File: src/rtl/gpio_in_irq.sv
// Input-side GPIO: 2-flop synchronizer and per-line debounce FSM for each switch line,
// edge-select pending register with write-1-to-clear, and a masked level interrupt.
module gpio_in_irq #(
  parameter int WIDTH           = 4,
  parameter int DEBOUNCE_CYCLES = 1000000,
  parameter int CNT_W           = 20
) (
  input  logic             clk,
  input  logic             rst,
  input  logic [WIDTH-1:0] sw_in,
  input  logic [WIDTH-1:0] edge_rise,
  input  logic [WIDTH-1:0] irq_mask,
  input  logic             clr_valid,
  input  logic [WIDTH-1:0] clr_mask,
  output logic [WIDTH-1:0] sw_value,
  output logic [WIDTH-1:0] pending,
  output logic             irq
);

  typedef enum logic {
    ST_STABLE   = 1'b0,
    ST_SETTLING = 1'b1
  } state_t;

  localparam logic [CNT_W-1:0] CNT_LAST = CNT_W'(DEBOUNCE_CYCLES - 1);
  localparam logic [CNT_W-1:0] CNT_ONE  = CNT_W'(1);
  localparam logic [CNT_W-1:0] CNT_ZERO = CNT_W'(0);

  logic [WIDTH-1:0] sync1_r;
  logic [WIDTH-1:0] sync2_r;
  logic [WIDTH-1:0] sw_value_r;
  logic [WIDTH-1:0] pending_r;
  logic             irq_r;
  state_t           state_r [WIDTH];
  logic [CNT_W-1:0] cnt_r   [WIDTH];

  logic [WIDTH-1:0] ev_s;
  logic [WIDTH-1:0] sw_value_next_s;
  logic [WIDTH-1:0] sel_s;
  logic [WIDTH-1:0] clr_s;

  // Two-stage synchronizer; only sync2_r is consumed downstream.
  always_ff @(posedge clk) begin
    if (rst) begin
      sync1_r <= {WIDTH{1'b0}};
      sync2_r <= {WIDTH{1'b0}};
    end else begin
      sync1_r <= sw_in;
      sync2_r <= sync1_r;
    end
  end

  // Acceptance strobe and qualified edge select, needed in the same cycle sw_value updates.
  always_comb begin
    ev_s            = {WIDTH{1'b0}};
    sw_value_next_s = sw_value_r;
    sel_s           = {WIDTH{1'b0}};
    for (int i = 0; i < WIDTH; i++) begin
      ev_s[i] = (state_r[i] == ST_SETTLING) && (sync2_r[i] != sw_value_r[i]) &&
                (cnt_r[i] == CNT_LAST);
      if (ev_s[i]) begin
        sw_value_next_s[i] = sync2_r[i];
      end else begin
        sw_value_next_s[i] = sw_value_r[i];
      end
      sel_s[i] = ev_s[i] & (sw_value_next_s[i] == edge_rise[i]);
    end
    if (clr_valid) begin
      clr_s = clr_mask;
    end else begin
      clr_s = {WIDTH{1'b0}};
    end
  end

  // Per-line debounce FSM: a new level must persist CNT_LAST+1 consecutive cycles.
  always_ff @(posedge clk) begin
    if (rst) begin
      sw_value_r <= {WIDTH{1'b0}};
      for (int i = 0; i < WIDTH; i++) begin
        state_r[i] <= ST_STABLE;
        cnt_r[i]   <= CNT_ZERO;
      end
    end else begin
      for (int i = 0; i < WIDTH; i++) begin
        case (state_r[i])
          ST_STABLE: begin
            if (sync2_r[i] != sw_value_r[i]) begin
              state_r[i] <= ST_SETTLING;
              cnt_r[i]   <= CNT_ONE;
            end else begin
              state_r[i] <= ST_STABLE;
              cnt_r[i]   <= CNT_ZERO;
            end
          end
          ST_SETTLING: begin
            if (sync2_r[i] == sw_value_r[i]) begin
              state_r[i] <= ST_STABLE;
              cnt_r[i]   <= CNT_ZERO;
            end else if (cnt_r[i] == CNT_LAST) begin
              sw_value_r[i] <= sync2_r[i];
              state_r[i]    <= ST_STABLE;
              cnt_r[i]      <= CNT_ZERO;
            end else begin
              cnt_r[i] <= cnt_r[i] + CNT_ONE;
            end
          end
          default: begin
            state_r[i] <= ST_STABLE;
            cnt_r[i]   <= CNT_ZERO;
          end
        endcase
      end
    end
  end

  // Pending latch (set beats clear) and interrupt level from the current pending state.
  always_ff @(posedge clk) begin
    if (rst) begin
      pending_r <= {WIDTH{1'b0}};
      irq_r     <= 1'b0;
    end else begin
      pending_r <= (pending_r & ~clr_s) | sel_s;
      irq_r     <= |(pending_r & irq_mask);
    end
  end

  assign sw_value = sw_value_r;
  assign pending  = pending_r;
  assign irq      = irq_r;

endmodule

File: config.mk
export PLATFORM = ihp-sg13g2
export DESIGN_NAME = gpio_in_irq
export DESIGN_NICKNAME = d
export VERILOG_FILES = /design/src/rtl/gpio_in_irq.sv
export SDC_FILE = /design/constraint.sdc
export NUM_CORES = 1
export LEC_CHECK = 0
export BUFFER_PORTS_ARGS = -buffer_cell sg13g2_buf_2
export CAP_MARGIN = 20
export CORE_MARGIN = 22
export CORE_UTILIZATION = 35
export CTS_BUF_LIST = sg13g2_buf_8
export DETAILED_ROUTE_END_ITERATION = 6
export GPL_ROUTABILITY_DRIVEN = 0
export PLACE_DENSITY = 0.58
export REMOVE_ABC_BUFFERS = 1
export SYNTH_ARGS = -nofsm -noshare
export SYNTH_HDL_FRONTEND = slang
export SYNTH_SLANG_ARGS = --single-unit
File: constraint.sdc
create_clock -name clk -period 1.2 [get_ports clk]
set_input_delay 0.12 -clock clk [delete_from_list [all_inputs] [get_ports clk]]
set_output_delay 0.12 -clock clk [all_outputs]
set_load 0.005 [all_outputs]
# After elaboration in Yosys (flattened, before gate mapping)
# Memories as Yosys holds them, arrays and structs flattened.
# Index checks and enable logic that the tools add are counted.
dict set report totals {
  mem_count 2
  elab_cells 222
  regBits 17
  ramBits 84
  output_inout_bits 9
  in_bits 19
}
dict set report op_classes {
  addsub 4
  mux 131
  reduce_logical 13
  bitwise_logic 48
  n_eq_ne 16
}
# name depth word_bits read_ports rd_ports_with_merged_regs write_ports line
set mem_list {}
lappend mem_list {cnt_r 4 20 4 0 4 35} ;# logic [CNT_W-1:0] cnt_r [WIDTH];
lappend mem_list {state_r 4 1 4 0 4 34} ;# state_t state_r [WIDTH];
# op n
set ops {}
lappend ops {{two-way mux 20 bit} 20}
lappend ops {{two-way mux 1 bit} 110}
lappend ops {{adder 20 x 1 -> 20 bit (second input constant)} 4}
lappend ops {{== test 20 bit (second input constant)} 4}
lappend ops {{bitwise OR 1 bit} 36}
lappend ops {{AND reduction 3 bit} 4}
lappend ops {{AND 4 bit} 2}
lappend ops {{== test 1 bit} 8}
lappend ops {{logical AND 1 bit} 8}
lappend ops {{AND 1 bit} 4}
lappend ops {{two-way mux 4 bit} 1}
lappend ops {{!= test 1 bit} 4}
lappend ops {{inverter 1 bit} 4}
lappend ops {{inverter 4 bit} 1}
lappend ops {{bitwise OR 4 bit} 1}
lappend ops {{OR reduction 4 bit} 1}

# Logic depth before layout (Yosys ltp)
# Gate-level depths: netlist (run 1).
dict set report depth {
  depth_word 10
  ltp_mapped 9
  depth_no_buf 4
}

# Worst setup path before layout (run 1)
# OpenSTA, ideal clock, no wires.
dict set report synth_timing {
  path_type {register to register}
  startpoint {memory cnt_r[2][0]}
  endpoint {memory cnt_r[2][18]}
  arrival_time_ns 1.030
  path_buffers 2
  period_less_slack_ns 1.169
  setup_ns 0.139
  stages_incl_launch_ff 7
  setup_slack_ns 0.031
  path_cell_list {dfrbpq_1 > buf_8 > nand4_1 > buf_2 > nor4_2 > mux2_1 > nor4_1}
}
# element line
set synth_lines {}
lappend synth_lines {{from (decl)} 35}

==> results of run 1 <==
==> critical path: stages, from the launching register on <==
cell and delay [ns]:
dfrbpq_1 0.23, nand4_1 0.18, or4_1 0.25, buf_2 0.11, buf_2 0.08, o21ai_1 0.09, a221oi_1 0.09
==> cells by family (layout without fill, tap and decap cells) <==
group	count (synthesis)	count (layout)	synth area share (%)
flip-flops	101	101	50.85
other	1	101	0.07459
AND/OR/NAND/NOR	278	278	27.82
buffers and inverters	57	158	5.836
XOR/XNOR	65	65	9.696
multiplexers	6	6	1.119
AO/OA/AOI/OAI	43	43	4.605
==> synth_stat cells, types with 7 or more instances <==
cell type / instances / area share, %
dfrbpq_1: 101 / 51
nor3_1: 54 / 5.0
xnor2_1: 44 / 6.6
nor2_1: 34 / 2.5
nand2_1: 30 / 2.2
nor4_1: 25 / 2.8
nand3_1: 24 / 2.2
nand4_1: 23 / 2.6
xor2_1: 21 / 3.1
nor2b_1: 20 / 1.9
inv_1: 17 / 0.95
o21ai_1: 16 / 1.5
buf_1: 15 / 1.1
a21oi_1: 14 / 1.3
buf_2: 11 / 1.0
and2_1: 9 / 0.84
or2_1: 9 / 0.84
or3_1: 9 / 1.2
a221oi_1: 8 / 1.2
and3_1: 8 / 1.0
nand3b_1: 8 / 1.0
buf_4: 7 / 1.0
buf_8: 7 / 1.7
nand2b_1: 7 / 0.65
==> what timing repair did <==
| action | 4_1_cts | 5_1_grt |
|---|---|---|
| endpoints found under the setup margin | 0 | 73 |
| resized for setup | 0 | 26 |
| setup buffers | 0 | 16 |
==> report_power, final <==
part           internal, mW  total (mW)  switching, mW
combinational        0.0418       0.110         0.0686
clock                  1.06        1.89          0.827
sequential             4.57        4.58        0.00627
total                  5.67        6.58          0.902
==> stage by stage <==
| stage | area (um^2) | std cells |
|---|---|---|
| floorplan | 9981 | 611 |
| global placement | 10770 | 708 |
| detailed placement | 10770 | 708 |
| CTS | 11230 | 736 |
| global route | 11510 | 752 |
| finish | 11510 | 752 |
==> final timing paths <==
check	cells after the start	from	to
min	2	sw_in[2]	sync1_r[2]
max reg2reg	6	cnt_r[0][10]	cnt_r[0][14]
min reg2reg	1	sync1_r[2]	sync2_r[2]
max	6	cnt_r[0][10]	cnt_r[0][14]
==> final cells by class <==
cell class	instances	area [um^2]	share of cell area, %
sequential	101	4953	43.03
multi-input combinational	392	4273	37.12
timing repair buffer	113	997.9	8.670
tie	101	733.0	6.368
clock buffer	17	401.0	3.484
inverter	17	92.53	0.8039
clock inverter	11	59.88	0.5202
==> registers in the layout, summed over array words and instances (netlist names) <==
register and cells:
sync2_r 4, sync1_r 4, state_r 4, irq 1, pending 4, sw_value 4, cnt_r 80
==> layer usage <==
metal	wire length, um	GRT usage, %	share of wire [%]
Metal2	8884	12.45	57
Metal3	6296	7.147	41
Metal4	266	0	1.7
Metal5	5	0	0.032
==> metrics.md, run 1 <==
| Metric | Value |
|---|---|
| Status | `finished with violations` |
| Failing checks | `fanout limit` |
| Max Cap Violations | `0` |
| Pins over their fanout limit | `1` |
| Drt pass-1 iters | `6` |
| Final setup viols | `0` |
| Clk Latency, worst-skew pair | `0.23 ns` |
| # clock sinks | `slightly above 100` |
| R2r setup slk | `~0.046 ns` |
| Hold Crit Class | `input port to register` |
| Fillers | `1671` |
| Clock buffer depth | `2` |
| Hold Vio Cnt, Final | `0` |
| Die ar. | `44410 um^2` |
| Ports | `28` |
| Commonest non-fill, non-tap cell in the layout | `tiehi` |
| Core region area | `27070 um^2` |
| Max VDD drop | `roughly 6000 uV` |
| #FFs+latches synth | `101` |
| Overflow after GRT | `0` |
| Hpwl dp | `11710 um` |
| Die Span Y | `210.7 um` |
| Post-CTS Hold Fix Bufs | `0` |
| Leak Pwr | `1007 nW` |
| Antenna-violating nets left | `0` |
| Row cnt | `43` |
| # DRC | `0` |
| IO buf count | `27` |
| Util after Layout | `42.52%` |
| Fin. max-slew vios | `0` |
| Max Clk Rate | `approximately 870 MHz` |
| Synthesized area | `9731 um^2` |
| Iter 0 DRT Violations | `235` |
| Antenna cell count | `0` |
| Critical Setup Path Class | `register to register` |
| Root Buffer | `buf_8` |
| Slew Limit Headroom | `90.57%` |
| Global-route wire length before repair | `around 25000 um` |
| Post-layout min period | `between 1 and 1.5 ns` |
| Unique masters post-synth | `35` |
| RSZ-0062 raised after global routing | `yes` |
| Main flop type after synthesis | `dfrbpq_1` |
| Initial antenna violation count | `0` |
| Worst Path Required | `1.30 ns` |
| Setup_tns | `0 ns` |
| Routed wire length | `15450 um` |
| Vias in the first global route | `4261` |
| PwrDens | `571.4 nW/um^2` |
| Setup ws final | `0.04565 ns` |
| Wirelength per Cell | `20.55 um` |
| Starting density of the core | `between 30% and 40%` |
| CP Max Fanout | `4` |
| GR Util All Layers | `4.749%` |
| Arrival @ worst endpoint | `~1.3 ns` |
| Clock skew | `0.004382 ns` |
| Hold Slack | `0.03711 ns` |
| Tap cell count | `0` |
| Num CTS Buffers | `17` |
| Share of cells above drive strength 1 | `12.10%` |
| Fin crit share | `96.20%` |
| Area grow syn2layout | `18.29%` |
| Fin nets | `~760` |
| Die X | `between 200 and 250 um` |
| Total vias in the final route | `4233` |
| Post-synthesis sequential area ratio | `50.85%` |
| Endpoint type of the worst setup path | `register` |
| Synth Warn # | `1` |
| Worst Max-Slew Pin Slew | `0.2364 ns` |
| H-tree depth | `4` |
| Cells after Synth | `551` |
| Largest net degree at the start of global routing | `17` |
| Power Total | `6.578 mW` |
| Most frequent cells in the layout | `tiehi (101), dfrbpq_1 (98), buf_1 (59)` |
| DR vias/cell | `5.629` |
| CTS clk-pin slew, worst paths | `around 0.030 ns` |
| Setup Slack @ Placement | `0.002275 ns` |
| CP Launch Type | `register` |
| CTS tree | `done` |
| Syn avg cell area | `about 18 um^2` |
Note: power is estimated with default switching activity, not from simulation.
==> run 2: changes to the inputs <==
--- a/config.mk
+++ b/config.mk
@@ -8,11 +8,11 @@
 export BUFFER_PORTS_ARGS = -buffer_cell sg13g2_buf_2
 export CAP_MARGIN = 20
 export CORE_MARGIN = 22
-export CORE_UTILIZATION = 35
+export CORE_UTILIZATION = 56
 export CTS_BUF_LIST = sg13g2_buf_8
 export DETAILED_ROUTE_END_ITERATION = 6
 export GPL_ROUTABILITY_DRIVEN = 0
-export PLACE_DENSITY = 0.58
+export PLACE_DENSITY = 0.84
 export REMOVE_ABC_BUFFERS = 1
 export SYNTH_ARGS = -nofsm -noshare
 export SYNTH_HDL_FRONTEND = slang
==> metrics.md, run 2 (same netlist as run 1, synthesis figures left out) <==
| Metric | Value |
|---|---|
| DR vias/cell | `~5.8` |
| Clock buffer depth | `2` |
| Global-route wire length before repair | `25060 um` |
| Hpwl dp | `11270 um` |
| Die Span Y | `175.8 um` |
| Core region area | `16900 um^2` |
| Drt pass-1 iters | `4` |
| Hold Vio Cnt, Final | `0` |
| Endpoint type of the worst setup path | `register` |
| Crit path max-delay cell type | `dfrbpq_1` |
| Ports | `28` |
| Final setup viols | `17` |
| CTS clk-pin slew, worst paths | `0.03 ns` |
| Post-CTS Hold Fix Bufs | `0` |
| DR WL Metal3 | `6160 um` |
| # clock sinks | `101` |
| Overflow after GRT | `0` |
| Worst Path Required | `1.31 ns` |
| Share of cells above drive strength 1 | `about 14%` |
| Metal4 wire length | `roughly 410 um` |
| Arrival @ worst endpoint | `~1.4 ns` |
| Routed wire length | `~16000 um` |
| Largest register by flop count | `cnt_r` |
| CP Launch Type | `register` |
| Pins over their fanout limit | `1` |
| Max Cap Violations | `0` |
| Max VDD drop | `9853 uV` |
| Clk Latency, worst-skew pair | `0.23 ns` |
| Power Total | `~6.6 mW` |
| Antenna cell count | `0` |
| Crit-path cells | `nor4_1 > nand4_1 > buf_2 > o21ai_1 > buf_2 > a21oi_1` |
| PwrDens | `approximately 570 nW/um^2` |
| Vias in the first global route | `4227` |
| Most frequent cells in the layout | `tiehi (101), dfrbpq_1 (83), buf_1 (56)` |
| Most frequent CP cell | `buf_2` |
| H-tree depth | `4` |
| Hold Slack | `0.03928 ns` |
| Fillers | `774` |
| R2r setup slk | `-0.04 ns` |
| Root Buffer | `buf_8` |
| Placed Area | `10640 um^2` |
| Fin nets | `751` |
| GR Util All Layers | `6.917%` |
| HP Start | `sw_in[2]` |
| CTS tree | `done` |
| R2R Path End | `cnt_r[3][14]` |
| Setup ws final | `-0.04070 ns` |
| IO buf count | `27` |
| Antenna-violating nets left | `0` |
| Failing checks | `fanout limit, setup timing` |
| Fin crit share | `103.4%` |
| Util after Layout | `67.86%` |
| Die ar. | `30910 um^2` |
| Slowest stage delay, CP | `roughly 0.21 ns` |
| Worst Hold Depth | `2` |
| Leak Pwr | `398.7 nW` |
| Die X | `175.8 um` |
| Max Clk Rate | `806.0 MHz` |
| Clock skew | `between 0.006 and 0.007 ns` |
| Slew Limit Headroom | `90.44%` |
| Max reg flops | `80` |
| Num CTS Buffers | `17` |
| Total vias in the final route | `4315` |
| R2R depth | `6` |
| Metal2 wire length | `just over 9000 um` |
| CP Max Fanout | `7` |
| RSZ-0062 raised after global routing | `yes` |
| Worst Max-Slew Pin Slew | `about 0.24 ns` |
| Wirelength per Cell | `21.15 um` |
| Initial antenna violation count | `0` |
| End of the worst hold path | `sync1_r[2]` |
| # DRC | `0` |
| Largest net degree at the start of global routing | `17` |
| Critical Setup Path Class | `register to register` |
| RR Startpoint | `cnt_r[3][12]` |
| Row cnt | `34` |
| Hold Crit Class | `input port to register` |
| Post-layout min period | `around 1.2 ns` |
| Final instance area | `11470 um^2` |
| Status | `finished with violations` |
| Starting density of the core | `57.57%` |
| Area grow syn2layout | `17.88%` |
| Tap cell count | `0` |
| Fin. max-slew vios | `0` |
| Iter 0 DRT Violations | `284` |
| Commonest non-fill, non-tap cell in the layout | `tiehi` |
[run 2: cell count changes in the layout (fill, tap and decap cells not counted), sizes merged]
cell,previous run,this run
buf,130,119
[run 2: how the worst max path moves through the flow]
stage	startpoint	to	depth (start not counted)
global placement	cnt_r[3][3]	cnt_r[3][13]	5
floorplan	cnt_r[2][0]	cnt_r[2][17]	4
detailed placement	cnt_r[2][1]	cnt_r[2][8]	5
finish	cnt_r[3][12]	cnt_r[3][14]	6
CTS	cnt_r[3][3]	sw_value[3]	4
global route	cnt_r[3][12]	cnt_r[3][19]	6
[run 2: cell type report]
cell class                      instances  area, um^2  share of cell area [%]
Clock buffer                           17       401.0                   3.496
Clock inverter                         11       59.88                  0.5220
Inverter                               17       92.53                  0.8067
Multi-Input combinational cell        392        4340                   37.84
Sequential cell                       101        4981                   43.42
Tie cell                              101       733.0                   6.390
Timing Repair Buffer                  102       863.7                   7.529
[run 2: repair_timing]
item                                    in CTS  in global routing
pin swaps                                    3                 27
gates cloned                                 0                  0
endpoints found under the setup margin      30                 74
setup buffers                                0                 21
gates resized for setup                      5                 45
[run 2: critical path: cells and delay by family, from the launching register on]
kind | cells | cell delay (ns)
compound gates | 2 | 0.22
buf+inv | 2 | 0.31
flops | 1 | 0.21
simple gates | 2 | 0.37
[run 2: report_power, final]
part	switching, mW	internal (mW)
combinational	0.0699	0.0408
clock	0.833	1.06
sequential	0.00688	4.57
total	0.910	5.68
[run 2: per-stage QoR]
step           setup WS (ns)  setup TNS [ns]  instances
2_1_floorplan        -0.3007          -9.573        611
5_1_grt              -0.1115          -1.714        741
6_report            -0.04070         -0.4710        741
3_5_place_dp        -0.01898        -0.09379        692
3_3_place_gp         0.03861               0        692
4_1_cts            -0.006044       -0.006044        720
[run 2: per-layer routing]
metal,share of wire [%],track usage [%]
Metal5,0,0
Metal4,2.6,0.1472
Metal3,39,9.781
Metal2,58,18.83
